--- config.mk ---
export PLATFORM = asap7
export DESIGN_NAME = vc_fifo
export DESIGN_NICKNAME = d
export VERILOG_FILES = /design/src/rtl/vc_fifo_pkg.sv /design/src/rtl/vc_fifo_mem.sv /design/src/rtl/vc_fifo.sv
export SDC_FILE = /design/constraint.sdc
export NUM_CORES = 1
export LEC_CHECK = 0
export BUFFER_PORTS_ARGS = -buffer_cell BUFx4_ASAP7_75t_R
export CAP_MARGIN = 0
export CORE_ASPECT_RATIO = 1.75
export CORE_MARGIN = 2
export CORE_UTILIZATION = 43
export CORNER = WC
export DETAILED_ROUTE_END_ITERATION = 7
export GPL_TIMING_DRIVEN = 0
export PLACE_DENSITY = 0.75
export SYNTH_ARGS = -nofsm -noshare
export SYNTH_HDL_FRONTEND = slang
export SYNTH_HIERARCHICAL = 1
export SYNTH_MINIMUM_KEEP_SIZE = 0
export SYNTH_SLANG_ARGS = --single-unit
--- constraint.sdc ---
# times in ps, capacitances in fF
create_clock -name clk -period 390 [get_ports clk]
set_clock_uncertainty 10 [all_clocks]
set_input_delay 19.5 -clock clk [delete_from_list [all_inputs] [get_ports clk]]
set_output_delay 19.5 -clock clk [all_outputs]
set_load 0.5 [all_outputs]
--- src/rtl/vc_fifo_pkg.sv ---
// Shared definitions for the per-VC FIFOs in front of the VC arbiter/mux.
package vc_fifo_pkg;

  localparam int VC_DATA_WIDTH = 6;
  localparam int VC_NUM        = 2;
  localparam int AE_DEFAULT    = 1;

  // Accepted-operation encoding: {push_accepted, pop_accepted}
  typedef enum logic [1:0] {
    OP_IDLE = 2'b00,
    OP_POP  = 2'b01,
    OP_PUSH = 2'b10,
    OP_BOTH = 2'b11
  } fifo_op_e;

  function automatic int af_default(input int addr_width);
    return (1 << addr_width) - 1;
  endfunction

endpackage

--- src/rtl/vc_fifo_mem.sv ---
// DEPTH x DATA_WIDTH register file: synchronous write, combinational read, no reset.
module vc_fifo_mem
  import vc_fifo_pkg::*;
#(
  parameter int DATA_WIDTH = VC_DATA_WIDTH,
  parameter int ADDR_WIDTH = 2
) (
  input  logic                  clk,
  input  logic                  i_we,
  input  logic [ADDR_WIDTH-1:0] i_waddr,
  input  logic [DATA_WIDTH-1:0] i_wdata,
  input  logic [ADDR_WIDTH-1:0] i_raddr,
  output logic [DATA_WIDTH-1:0] o_rdata
);

  localparam int DEPTH = 1 << ADDR_WIDTH;

  logic [DATA_WIDTH-1:0] r_mem [DEPTH];

  always_ff @(posedge clk) begin
    if (i_we) r_mem[i_waddr] <= i_wdata;
  end

  assign o_rdata = r_mem[i_raddr];

endmodule

--- src/rtl/vc_fifo.sv ---
// Per-virtual-channel FIFO with registered, zero-on-idle read port and count-based flags.
// Optional sticky overflow/underflow flag: define VC_FIFO_ERROR_EN.
module vc_fifo
  import vc_fifo_pkg::*;
#(
  parameter int DATA_WIDTH = VC_DATA_WIDTH,
  parameter int ADDR_WIDTH = 2
) (
  input  logic                  clk,
  input  logic                  reset_L,
  input  logic                  push,
  input  logic [DATA_WIDTH-1:0] data_in,
  input  logic                  pop,
  input  logic [ADDR_WIDTH:0]   umbral_AF,
  input  logic [ADDR_WIDTH:0]   umbral_AE,
  output logic [DATA_WIDTH-1:0] data_out,
  output logic                  valid_out,
  output logic                  full,
  output logic                  empty,
  output logic                  almost_full,
  output logic                  almost_empty,
  output logic                  error
);

  localparam int DEPTH = 1 << ADDR_WIDTH;
  localparam logic [ADDR_WIDTH:0] CNT_FULL = (ADDR_WIDTH+1)'(DEPTH);

  logic [ADDR_WIDTH-1:0] r_wr_ptr, r_rd_ptr;
  logic [ADDR_WIDTH:0]   r_count;
  logic [DATA_WIDTH-1:0] w_rdata;
  logic                  w_push_acc, w_pop_acc;
  fifo_op_e              w_op;

  assign full         = (r_count == CNT_FULL);
  assign empty        = (r_count == '0);
  assign almost_full  = (r_count >= umbral_AF);
  assign almost_empty = (r_count <= umbral_AE);

  // A full FIFO still takes a push when the same edge frees a slot; empty never falls through.
  assign w_pop_acc  = pop && !empty;
  assign w_push_acc = push && (!full || w_pop_acc);
  assign w_op       = fifo_op_e'({w_push_acc, w_pop_acc});

  vc_fifo_mem #(
    .DATA_WIDTH (DATA_WIDTH),
    .ADDR_WIDTH (ADDR_WIDTH)
  ) u_mem (
    .clk     (clk),
    .i_we    (w_push_acc),
    .i_waddr (r_wr_ptr),
    .i_wdata (data_in),
    .i_raddr (r_rd_ptr),
    .o_rdata (w_rdata)
  );

  always_ff @(posedge clk or negedge reset_L) begin
    if (!reset_L) begin
      r_wr_ptr  <= '0;
      r_rd_ptr  <= '0;
      r_count   <= '0;
      data_out  <= '0;
      valid_out <= 1'b0;
    end else begin
      if (w_push_acc) r_wr_ptr <= r_wr_ptr + 1'b1;
      if (w_pop_acc) begin
        r_rd_ptr  <= r_rd_ptr + 1'b1;
        data_out  <= w_rdata;
        valid_out <= 1'b1;
      end else begin
        data_out  <= '0;
        valid_out <= 1'b0;
      end
      case (w_op)
        OP_PUSH: r_count <= r_count + 1'b1;
        OP_POP:  r_count <= r_count - 1'b1;
        default: r_count <= r_count;
      endcase
    end
  end

`ifdef VC_FIFO_ERROR_EN
  logic r_error;

  always_ff @(posedge clk or negedge reset_L) begin
    if (!reset_L) begin
      r_error <= 1'b0;
    end else if ((push && full && !pop) || (pop && empty)) begin
      r_error <= 1'b1;
    end
  end

  assign error = r_error;
`else
  assign error = 1'b0;
`endif

endmodule

* After elaboration in Yosys (flattened, before gate mapping) *
Memories as Yosys holds them, arrays and structs flattened.
Index checks and enable logic that the tools add are counted.

operators by class
  $add $sub $neg = 4
  multipliers = 0
  divide/modulo/power cells = 0
  magnitude comparators = 2
  eq/ne operators = 3
  shift-type cells = 0
  mux-type cells = 5
  bitwise logic cells = 0
  reductions and logical operators = 7

operator list
  cell                   number
  $mux W6                1
  $pmux W3 S2            1
  $add A2 B1 Y2 const B  2
  $add A3 B1 Y3 const B  1
  $eq A3 B3 Y1 const B   1
  $ge A3 B3 Y1           1
  $le A3 B3 Y1           1
  $logic_not A3 Y1       1
  $mux W1                3
  $sub A3 B1 Y3 const B  1
  $eq A2 B1 Y1 const B   1
  $eq A2 B2 Y1 const B   1
  $logic_and A1 B1 Y1    2
  $logic_not A1 Y1       2
  $reduce_bool A2 Y1     1
  $logic_or A1 B1 Y1     1

word-level totals
  flip-flop bits (word level) = 14
  bits in latches = 0
  memory bits (writable) = 24
  ROM bits = 0
  bits of input ports = 16
  output and inout bits = 12
  memories = 1

memory list
  memory       words  width  rd ports  clocked after Yosys merged registers in  wr ports  line               text
  u_mem.r_mem  4      6      1         0                                        1         vc_fifo_mem.sv:18  logic [DATA_WIDTH-1:0] r_mem [DEPTH];

* Depth between registers and ports, before layout *
Gate-level depths: netlist of run 1.

  depth in word-level cells = 7
  mapped depth = 9
  depth with buffers taken out = 6

* Hierarchy *
Netlist of run 1, hierarchy kept.

by module, submodules not included
  module       instances  cells each  area each (µm²)  seq. area each (µm²)
  vc_fifo_mem  1          137         17.423           6.998
  vc_fifo      1          79          11.679           5.307

* Worst setup path before layout of run 1 *
OpenSTA, ideal clock, no wires.

  kind = flip-flop to flip-flop
  from = reg r_count[0]
  to = mem u_mem/r_mem[3][1] (netlist name)
  library setup time = 28.1 ps
  arrival time = 370.7 ps
  data required time = 351.9 ps
  slack = -18.8 ps
  stages on the path, launching flop included = 10
  clock period less this slack = 408.8 ps
  path through = DFFASRHQNx1 > BUFx12f > NAND2x2 > OR3x1 > AND2x2 > BUFx6f > AND3x4 > BUFx12f > NOR2x1 > AO21x2

between the ends
  word-level cells in the longest chain between the ends = 7
  elaborated cells on any way between the ends = 9
  classes of those cells = eq/ne (1); mux (2); reduce/logical (6)

RTL lines
  item                             line               text
  from (decl)                      vc_fifo.sv:29      logic [ADDR_WIDTH:0] r_count;
  from (signal assigned)           vc_fifo.sv:74      OP_PUSH: r_count <= r_count + 1'b1;
  from (signal assigned)           vc_fifo.sv:75      OP_POP: r_count <= r_count - 1'b1;
  from (signal assigned)           vc_fifo.sv:76      default: r_count <= r_count;
  $logic_not A3 Y1                 vc_fifo.sv:35      assign empty = (r_count == '0);
  $logic_not A1 Y1                 vc_fifo.sv:40      assign w_pop_acc = pop && !empty;
  $logic_and A1 B1 Y1              vc_fifo.sv:40
  $logic_or A1 B1 Y1 *             vc_fifo.sv:41      assign w_push_acc = push && (!full || w_pop_acc);
  $logic_and A1 B1 Y1 *            vc_fifo.sv:41
  via w_push_acc                   vc_fifo.sv:31      logic w_push_acc, w_pop_acc;
  $mux W1 *                        vc_fifo_mem.sv:21  if (i_we) r_mem[i_waddr] <= i_wdata;
  $mux W1 (not written as such) *  vc_fifo_mem.sv:21
  to (decl)                        vc_fifo_mem.sv:18

The timed path passes the listed nets; every way through them passes the cells marked *.

* Worst setup path in the final report of run 1 *
Same ends and word-level chain as after synthesis.

==> metrics.yaml, run 1 <==
timing:
  fin_ws_ps: -41.5
  fin_crit_ps: 431
  max_freq_ghz: 2.32
  finalHoldViolations: 0
  finalSetupViolCount: 29
  maxSlewHeadroom: 0.711
  tightest_slew_ps: 92.4
  whs_ps: 9.83
  rsz0062_at_grt: "true"
  report.final.slew_viol_count: 0
  post-route-period-util: 1.11
pwr:
  vdd_drop_max_v: 0.00336
  swShare: 0.326
  power_per_cell_area_nw_per_um2: 14300
  p_comb_frac: 0.582
  leakagePower_uw: 0.446
  power_switching_uw: 180
  seq_power_share: 0.342
  p_clk_frac: 0.075
  p_int_uw: 372
setup_path:
  cpPeakStageDelay_ps: 102
  path_cells: "BUFx12 > BUFx6f > NAND2x2 > OR3x1 > AND2x4 > AND3x4 > BUFx12f > NOR2x2 > AO21x2"
  critPathLaunchType: "register"
  cp_max_fo: 7
  worstPathRequired_ps: 456
  worstSetupPathType: "register to register"
  r2r_setup_slack_ps: -41
  crit_buf_inv: 3
  endpoint_kind: "register"
  crit_slowest_cell: "DFFASRHQNx1"
  cpLargestDelayFamily: "simple AND/OR/NAND/NOR gates"
  worstPathArrival_ps: 497
clocking:
  clk_path_buf_depth: 2
  clockRootBuffer: "BUFx2"
  cts_tree: "built"
  h-tree-depth: 2
  cts_num_sinks: 38
  clk_pin_slew_ps: 52
  clk_latency_ps: 80
  cts-buffers-inserted: 5
final_layout:
  areaGrowthSynthToFinish_pct: 32.6
  antenna_cells: 0
  nFillCells: 341
  final_area_um2: 38.6
  regArea_um2: 12.3
  drive_above_1_share: 0.486
  nNetsFinal: 308
  multi_input_area_um2: 13.1
floorplan:
  coreArea_um2: 64.8
  dieHeight_um: 14.9
  die_area_um2: 152
  start_util: 0.449
  die_width_um: 10.2
  io_pins: 28
  num_rows: 39
place:
  hpwl_um: 395
  io_buffers: 26
  placed_area_um2: 34.6
  finalWeightedCongestion: 0.518
synth:
  yosys.area.top_type: "DFFHQNx1"
  netlist_instances: 216
  yosysUniqueCellTypes: 35
  synth_warnings: 33
  avgSynthCellArea_um2: 0.135
  synth_seq_cells: 38
  synth_area_leaders: "DFFHQNx1 24%, DFFASRHQNx1 18%, OA21x2 6.7%"
  synth_top_area_frac: 0.240
  seq_area_frac_synth: 0.423
  syn_area_um2: 29.1
global_route:
  grt_first_pass_wirelength_um: 863
  grt_remaining_overflow: 0
  grt_pass1_vias: 1905
  grt_max_degree: 15
  grtUsageTotal: 0.0444
hold_path:
  hold_class: "input port to register"
run_status:
  status: "complete, but fails checks"
  violations: "setup timing"
detailed_routing:
  num_vias: 1972
  drc: 0
  drtPass1Iterations: 2
  avgViaCountPerCell: 5.33
  routed_wl_um: 538
  wl_per_cell_um: 1.45
  drt_iter0_drc: 22
  ant_nets: 0
job:
  timing.max_cap.violations: 0
## routing by layer
layer,track usage,wire (um),up-vias
M4,0.0151,34,21
M1,-,-,837
M5,0.0229,23,0
M3,0.101,306,78
M7,0,0,-
M6,0,0,0
M2,0.0746,174,1036
## power by group through the flow
stage,Clock [uW],Sequential (uW),Combinational (uW)
3_3_place_gp,0,191,286
5_1_grt,45.0,192,337
2_1_floorplan,0,189,243
4_1_cts,42.4,189,306
6_report,41.6,189,322
3_5_place_dp,0,191,288
## final timing paths
| path | from | to | cells past startpoint |
|---|---|---|---|
| worst max-delay path | r_count[0]$_DFFE_PN0P_ | u_mem/r_mem[3][1]$_DFFE_PP_ | 9 |
| worst min-delay path | pop | valid_out$_DFF_PN0_ | 4 |
| worst max register to register | r_count[0]$_DFFE_PN0P_ | u_mem/r_mem[3][1]$_DFFE_PP_ | 9 |
| worst min register to register | u_mem/r_mem[1][5]$_DFFE_PP_ | u_mem/r_mem[1][5]$_DFFE_PP_ | 2 |
| max in group asynchronous | reset_L | data_out[1]$_DFF_PN0_ | 5 |
| min in group asynchronous | reset_L | valid_out$_DFF_PN0_ | 5 |
## cell usage after synthesis (all sizes together)
cell and n:
INV 40, DFFHQN 24, AO21 21, OA21 19, BUF 15, DFFASRHQN 14, NAND2 14, AND3 10
NOR2 9, OR3 9, AND4 8, OA211 8, OR4 6, XNOR2 5, AND2 3, MAJ 3
AOI21 2, OR2 2, AO221 1, OR5 1, TIEHI 1, TIELO 1
## timing repair
item                                   CTS  global route
setup endpoints to repair               27            30
gates cloned                             1             0
pin swaps                               18            12
endpoints found under the hold margin   34            12
resized for setup                       20            17
setup buffers                           11             3
hold buffers                            14             4
## flip-flops by register name (all words and copies together), names as in the netlist
signal and flops:
r_count 3, u_mem/r_mem 24, r_rd_ptr 2, valid_out 1
data_out 6, r_wr_ptr 2
## cells in the final DEF, fill, tap and decap left out, types with 7 or more instances in the layout
cell type,Yosys,layout
INVx1,36,36
BUFx2,3,29
DFFHQNx1,24,24
BUFx4,0,23
OA21x2,19,19
BUFx6f,5,17
AO21x1,15,15
DFFASRHQNx1,14,14
TIEHIx1,1,14
NAND2x1,12,12
AND3x1,9,8
OR3x1,9,8
OA211x2,8,8
NOR2x2,1,7
## through the flow
step,setup TNS (ps),power (uW),setup WS [ps],std cells,util
after floorplan,-70.4,432,-12.0,229,-
after global placement,-739,477,-39.0,333,0.533
after detailed placement,-763,479,-40.6,333,0.533
after CTS,-517,537,-43.0,364,0.578
after global routing,-1083,575,-54.5,370,0.595
final,-658,553,-41.5,370,0.595
## cell type report
class                      instances  share of cell area
tie                               15              0.0170
clock inverter                     1             0.00113
timing repair buffer              58               0.153
multi-input combinational        121               0.340
sequential                        38               0.319
clock buffer                       6              0.0121
buffer                            13              0.0480
tap                               78              0.0590
inverter                          40              0.0506
## cells by family after synthesis
family                     synth area share
and+or+nand+nor                       0.210
buffers and inverters                 0.144
AOI/OAI and AO/OA                     0.178
DFF                                   0.423
xor gates and xnor gates             0.0286
adders and majority gates            0.0135
other                               0.00301
## worst min-delay path: cells and delay by family
kind,cells,cell delay [ps]
AND/OR/NAND/NOR,1,24
buffers and inverters,3,88
(Power assumes the default switching activity.)
==> run 2: changes to the inputs <==
--- a/config.mk
+++ b/config.mk
@@ -5,15 +5,15 @@
 export SDC_FILE = /design/constraint.sdc
 export NUM_CORES = 1
 export LEC_CHECK = 0
-export BUFFER_PORTS_ARGS = -buffer_cell BUFx4_ASAP7_75t_R
 export CAP_MARGIN = 0
 export CORE_ASPECT_RATIO = 1.75
 export CORE_MARGIN = 2
 export CORE_UTILIZATION = 43
 export CORNER = WC
 export DETAILED_ROUTE_END_ITERATION = 7
+export DONT_BUFFER_PORTS = 1
 export GPL_TIMING_DRIVEN = 0
-export PLACE_DENSITY = 0.75
+export PLACE_DENSITY = 0.71
 export SYNTH_ARGS = -nofsm -noshare
 export SYNTH_HDL_FRONTEND = slang
 export SYNTH_HIERARCHICAL = 1
==> run 2 against run 1 <==
Via count down 2.3%; largest power group unchanged; final cell count down 4.6%; count of clock-buffer cells in the layout up 2; critical path depth down 4; the run still ends with setup timing unresolved; combinational power down 14%; sequential share of layout area up 2.7 points; routed wire length up 0.93%; critical path type is now register to primary output.
==> metrics.yaml, run 2 (synthesis gave the netlist of run 1 again) <==
run_status:
  status: "complete, but fails checks"
  violations: "setup timing"
detailed_routing:
  avgViaCountPerCell: 5.46
  routed_wl_um: 543
  wl_per_cell_um: 1.54
  num_vias: 1927
  drt_iter0_drc: 51
  ant_nets: 0
  m4WireLength_um: 41
  wl_m3_um: 290
  drtPass1Iterations: 3
  drc: 0
  route.layer.m2.wl_um: 193
global_route:
  grt_first_pass_wirelength_um: 846
  grt_max_degree: 15
  grtUsageTotal: 0.0442
  grt_pass1_vias: 1824
  grt_remaining_overflow: 0
floorplan:
  coreArea_um2: 64.8
  die_width_um: 10.2
  num_rows: 39
  die_area_um2: 152
  dieHeight_um: 14.9
  start_util: 0.449
  io_pins: 28
setup_path:
  cp_max_fo: 5
  worstPathArrival_ps: 374
  endpoint_kind: "primary output"
  cpLargestDelayFamily: "flip-flops"
  crit_buf_inv: 2
  critPathLaunchType: "register"
  cpPeakStageDelay_ps: 102
  r2r_cells: 8
  crit_slowest_cell: "DFFASRHQNx1"
  r2r_setup_slack_ps: 4
  rr_startpoint: "r_count[0]$_DFFE_PN0P_"
  path_cells: "BUFx12 > OA211x2 > AO21x1 > MAJx2 > INVx2"
  worstSetupPathType: "register to primary output"
  r2r_end: "u_mem/r_mem[0][3]$_DFFE_PP_"
  worstPathRequired_ps: 361
pwr:
  p_clk_frac: 0.089
  vdd_drop_max_v: 0.00288
  power_switching_uw: 171
  p_comb_frac: 0.545
  p_total_uw: 511
  power_per_cell_area_nw_per_um2: 14400
  leakagePower_uw: 0.368
  swShare: 0.335
  p_int_uw: 340
  seq_power_share: 0.366
place:
  io_buffers: 0
  finalWeightedCongestion: 0.527
  hpwl_um: 392
timing:
  tightest_slew_ps: 93.5
  post-route-period-util: 1.04
  maxSlewHeadroom: 0.708
  report.final.slew_viol_count: 0
  rsz0062_at_grt: "true"
  max_freq_ghz: 2.48
  fin_crit_ps: 404
  finalSetupViolCount: 2
  fin_ws_ps: -13.9
  finalHoldViolations: 0
job:
  timing.max_cap.violations: 0
clocking:
  cts-buffers-inserted: 5
  cts_tree: "built"
  h-tree-depth: 2
  cts_num_sinks: 38
  clockRootBuffer: "BUFx2"
  clk_path_buf_depth: 2
  clk_pin_slew_ps: 51
  clk_latency_ps: 79
final_layout:
  antenna_cells: 0
  nFillCells: 368
  nNetsFinal: 290
  reg_top3: "u_mem/r_mem (24), data_out (6), r_count (3)"
  drive_above_1_share: 0.440
  mostFrequentLayoutCell: "BUFx2"
  areaGrowthSynthToFinish_pct: 22.3
  largest_reg_flops: 24
  mostFrequentLayoutCells: "45 x BUFx2, 35 x INVx1, 24 x DFFHQNx1"
  utilization: 0.549
  regMostFlops: "u_mem/r_mem"
hold_path:
  worstHoldStart: "data_in[1]"
  holdPathEnd: "u_mem/r_mem[2][1]$_DFFE_PP_"
  min_delay_path_depth: 4
  hold_class: "input port to register"
run 2: cell count changes in the layout (fill, tap and decap cells not counted), sizes merged:
| cell | change |
|---|---|
| INV | -1 |
| AND2 | +1 |
| AND3 | +1 |
| BUF | -18 |
run 2: power groups by stage:
stage | Sequential, uW | Clock, uW | Combinational [uW]
floorplan | 189 | 0 | 243
global placement | 191 | 0 | 263
detailed placement | 191 | 0 | 265
CTS | 188 | 46.7 | 275
global route | 189 | 49.6 | 293
finish | 187 | 45.5 | 278
run 2: layout make-up:
type                       instances  area [um^2]  share of cell area
timing repair buffer              38         2.93              0.0823
multi-input combinational        123         13.0               0.366
clock buffer                       8        0.627              0.0176
sequential                        38         12.3               0.346
tap                               78         2.27              0.0639
inverter                          40         1.94              0.0545
tie                               15        0.656              0.0184
buffer                            13         1.85              0.0520
run 2: per-stage QoR:
stage | TNS [ps] | setup slack, ps | cell area, um^2 | hold WS [ps] | cells
detailed placement | -662 | -35.9 | 31.9 | -18.2 | 307
finish | -15.3 | -13.9 | 35.6 | 10.4 | 353
CTS | -25.8 | -18.8 | 35.2 | 1.85 | 350
global route | -105 | -29.6 | 35.6 | 0.896 | 353
floorplan | -70.4 | -12.0 | 29.6 | -18.7 | 229
global placement | -604 | -33.2 | 31.9 | -18.2 | 307
run 2: what timing repair did:
action                                  4_1_cts  5_1_grt
pin swaps                                     4        7
gates resized for setup                       6        4
endpoints found under the setup margin       26       24
setup buffers                                 7        1
endpoints found under the hold margin        50        8
gates cloned                                  1        1
hold buffers                                 29        1
run 2: how the worst max path moves through the flow:
stage                           start                          end  cells past startpoint
6_report       r_count[0]$_DFFE_PN0P_                  almost_full                      5
5_1_grt        r_count[0]$_DFFE_PN0P_                  almost_full                      5
4_1_cts        r_count[0]$_DFFE_PN0P_                  almost_full                      5
3_5_place_dp   r_count[0]$_DFFE_PN0P_  u_mem/r_mem[2][5]$_DFFE_PP_                      8
3_3_place_gp   r_count[0]$_DFFE_PN0P_  u_mem/r_mem[2][4]$_DFFE_PP_                      8
2_1_floorplan  r_count[0]$_DFFE_PN0P_  u_mem/r_mem[3][1]$_DFFE_PP_                      9
run 2: worst reg2reg max path: cells and delay by family, from the launching register on:
| kind | cells | stage delay (ps) |
|---|---|---|
| compound gates | 1 | 29 |
| simple gates | 4 | 152 |
| flops | 1 | 102 |
| buf+inv | 3 | 95 |
run 2: routing by layer:
| metal | vias to the layer above | share of wire | global-route usage |
|---|---|---|---|
| M7 | - | 0 | 0 |
| M6 | 0 | 0 | 0 |
| M3 | 68 | 0.53 | 0.0964 |
| M2 | 1039 | 0.36 | 0.0805 |
| M4 | 16 | 0.076 | 0.0186 |
| M1 | 804 | - | - |
| M5 | 0 | 0.033 | 0.0181 |
==> run 3: changes to the inputs <==
--- a/config.mk
+++ b/config.mk
@@ -6,7 +6,6 @@
 export NUM_CORES = 1
 export LEC_CHECK = 0
 export CAP_MARGIN = 0
-export CORE_ASPECT_RATIO = 1.75
 export CORE_MARGIN = 2
 export CORE_UTILIZATION = 43
 export CORNER = WC
==> run 3 against run 2 <==
The run still ends with setup timing unresolved; largest cell class unchanged; count of clock-buffer cells in the layout unchanged; final cell count down 6.2%; via count up 1.1%; first-iteration DRC count down 5.9%; critical path depth unchanged; power up 2.3%; die area down 1.7%; design area down 1.6%.
==> metrics.yaml, run 3 (synthesis gave the netlist of run 1 again) <==
run_status:
  status: "complete, but fails checks"
  violations: "setup timing"
timing:
  finalHoldViolations: 0
  post-route-period-util: 1.04
  finalSetupViolCount: 6
  report.final.slew_viol_count: 0
  max_freq_ghz: 2.47
  maxSlewHeadroom: 0.711
  tightest_slew_ps: 92.6
  fin_crit_ps: 405
  rsz0062_at_grt: "true"
  fin_setup_tns_ps: -25.5
  fin_ws_ps: -15.3
place:
  placed_area_um2: 31.3
  dp_cells: 287
  hpwl_um: 387
  finalWeightedCongestion: 0.540
  io_buffers: 0
final_layout:
  mostFrequentLayoutCells: "40 x BUFx2, 35 x INVx1, 24 x DFFHQNx1"
  regMostFlops: "u_mem/r_mem"
  nNetsFinal: 288
  final_cell_count_no_fill: 331
  mostFrequentLayoutCell: "BUFx2"
  final_area_um2: 35.0
  antenna_cells: 0
  largest_reg_flops: 24
  nFillCells: 339
  reg_top3: "u_mem/r_mem (24), data_out (6), r_count (3)"
  areaGrowthSynthToFinish_pct: 20.4
  drive_above_1_share: 0.432
job:
  timing.max_cap.violations: 0
clocking:
  cts_num_sinks: 38
  clk_latency_ps: 80
  h-tree-depth: 2
  clk_pin_slew_ps: 55
  cts_tree: "built"
  clockRootBuffer: "BUFx2"
  clk_path_buf_depth: 2
  cts-buffers-inserted: 5
pwr:
  power_per_cell_area_nw_per_um2: 14900
  vdd_drop_max_v: 0.00339
  leakagePower_uw: 0.369
  p_total_uw: 523
setup_path:
  worstPathArrival_ps: 376
  r2r_setup_slack_ps: -3
  critPathLaunchType: "register"
  cp_max_fo: 4
  worstPathRequired_ps: 361
  worstSetupPathType: "register to primary output"
  endpoint_kind: "primary output"
floorplan:
  num_rows: 29
  start_util: 0.456
  dieHeight_um: 12.2
  coreArea_um2: 63.8
  die_area_um2: 149
  io_pins: 28
  die_width_um: 12.2
global_route:
  grt_max_degree: 15
  grtUsageTotal: 0.0446
  grt_remaining_overflow: 0
  grt_first_pass_wirelength_um: 872
  grt_pass1_vias: 1811
detailed_routing:
  wl_per_cell_um: 1.63
  m4WireLength_um: 55
  drc: 0
  routed_wl_um: 541
  drt_iter0_drc: 48
  wl_m3_um: 257
  avgViaCountPerCell: 5.89
  num_vias: 1948
  ant_nets: 0
  drtPass1Iterations: 4
  maxUsedRoutingLayer: "M5"
  route.layer.m2.wl_um: 208
hold_path:
  hold_class: "input port to register"
## run 3: changes by cell type in the layout (fill, tap and decap cells not counted), sizes merged
cell	previous run	this run
AND2	4	3
BUF	59	58
## run 3: area by class of cell
cell class                 instances  area [um^2]  share of cell area
buffer                            12         1.59              0.0454
clock buffer                       8        0.889              0.0254
inverter                          40         1.95              0.0558
multi-input combinational        122         12.9               0.368
sequential                        38         12.3               0.351
tap                               58         1.69              0.0483
tie                               15        0.656              0.0187
timing repair buffer              38         3.06              0.0874
## run 3: worst paths after layout
| kind | start | end | cells past startpoint |
|---|---|---|---|
| max | r_count[0]$_DFFE_PN0P_ | almost_full | 5 |
| min | data_in[2] | u_mem/r_mem[2][2]$_DFFE_PP_ | 4 |
| max reg2reg | r_count[0]$_DFFE_PN0P_ | u_mem/r_mem[1][5]$_DFFE_PP_ | 7 |
| min reg2reg | u_mem/r_mem[1][4]$_DFFE_PP_ | u_mem/r_mem[1][4]$_DFFE_PP_ | 2 |
| max in group asynchronous | reset_L | data_out[2]$_DFF_PN0_ | 5 |
| min in group asynchronous | reset_L | r_count[1]$_DFFE_PN0P_ | 5 |
## run 3: report_power, final
| group | internal (uW) | switching (uW) | leakage, uW |
|---|---|---|---|
| Combinational | 153 | 122 | 0.249 |
| Clock | 30.4 | 28.7 | 0.0146 |
| Sequential | 166 | 21.6 | 0.106 |
| Total | 350 | 173 | 0.369 |
## run 3: layer usage
layer  global-route usage  vias up
M7                      0        -
M4                 0.0141       15
M3                 0.0893      103
M5                 0.0180        0
M1                      -      801
M2                 0.0952     1029
M6                      0        0
## run 3: stage by stage
stage	setup slack, ps	utilization	hold WS [ps]
4_1_cts	-19.6	0.543	5.02
5_1_grt	-35.1	0.549	2.27
3_3_place_gp	-32.2	0.491	-18.2
6_report	-15.3	0.549	7.55
2_1_floorplan	-12.0	-	-18.7
3_5_place_dp	-36.6	0.491	-18.3
## run 3: critical path: stages, from the launching register on
cell and delay, ps:
DFFASRHQNx1 102, BUFx12 47, OA211x2 55, AO21x1 37, MAJx2 44, INVx2 11
## run 3: timing repair
action	4_1_cts	5_1_grt
setup endpoints to repair	26	28
hold endpoints to repair	51	0
resized for setup	9	6
hold buffers	29	0
pin swaps	6	16
setup buffers	6	3
gates cloned	0	1
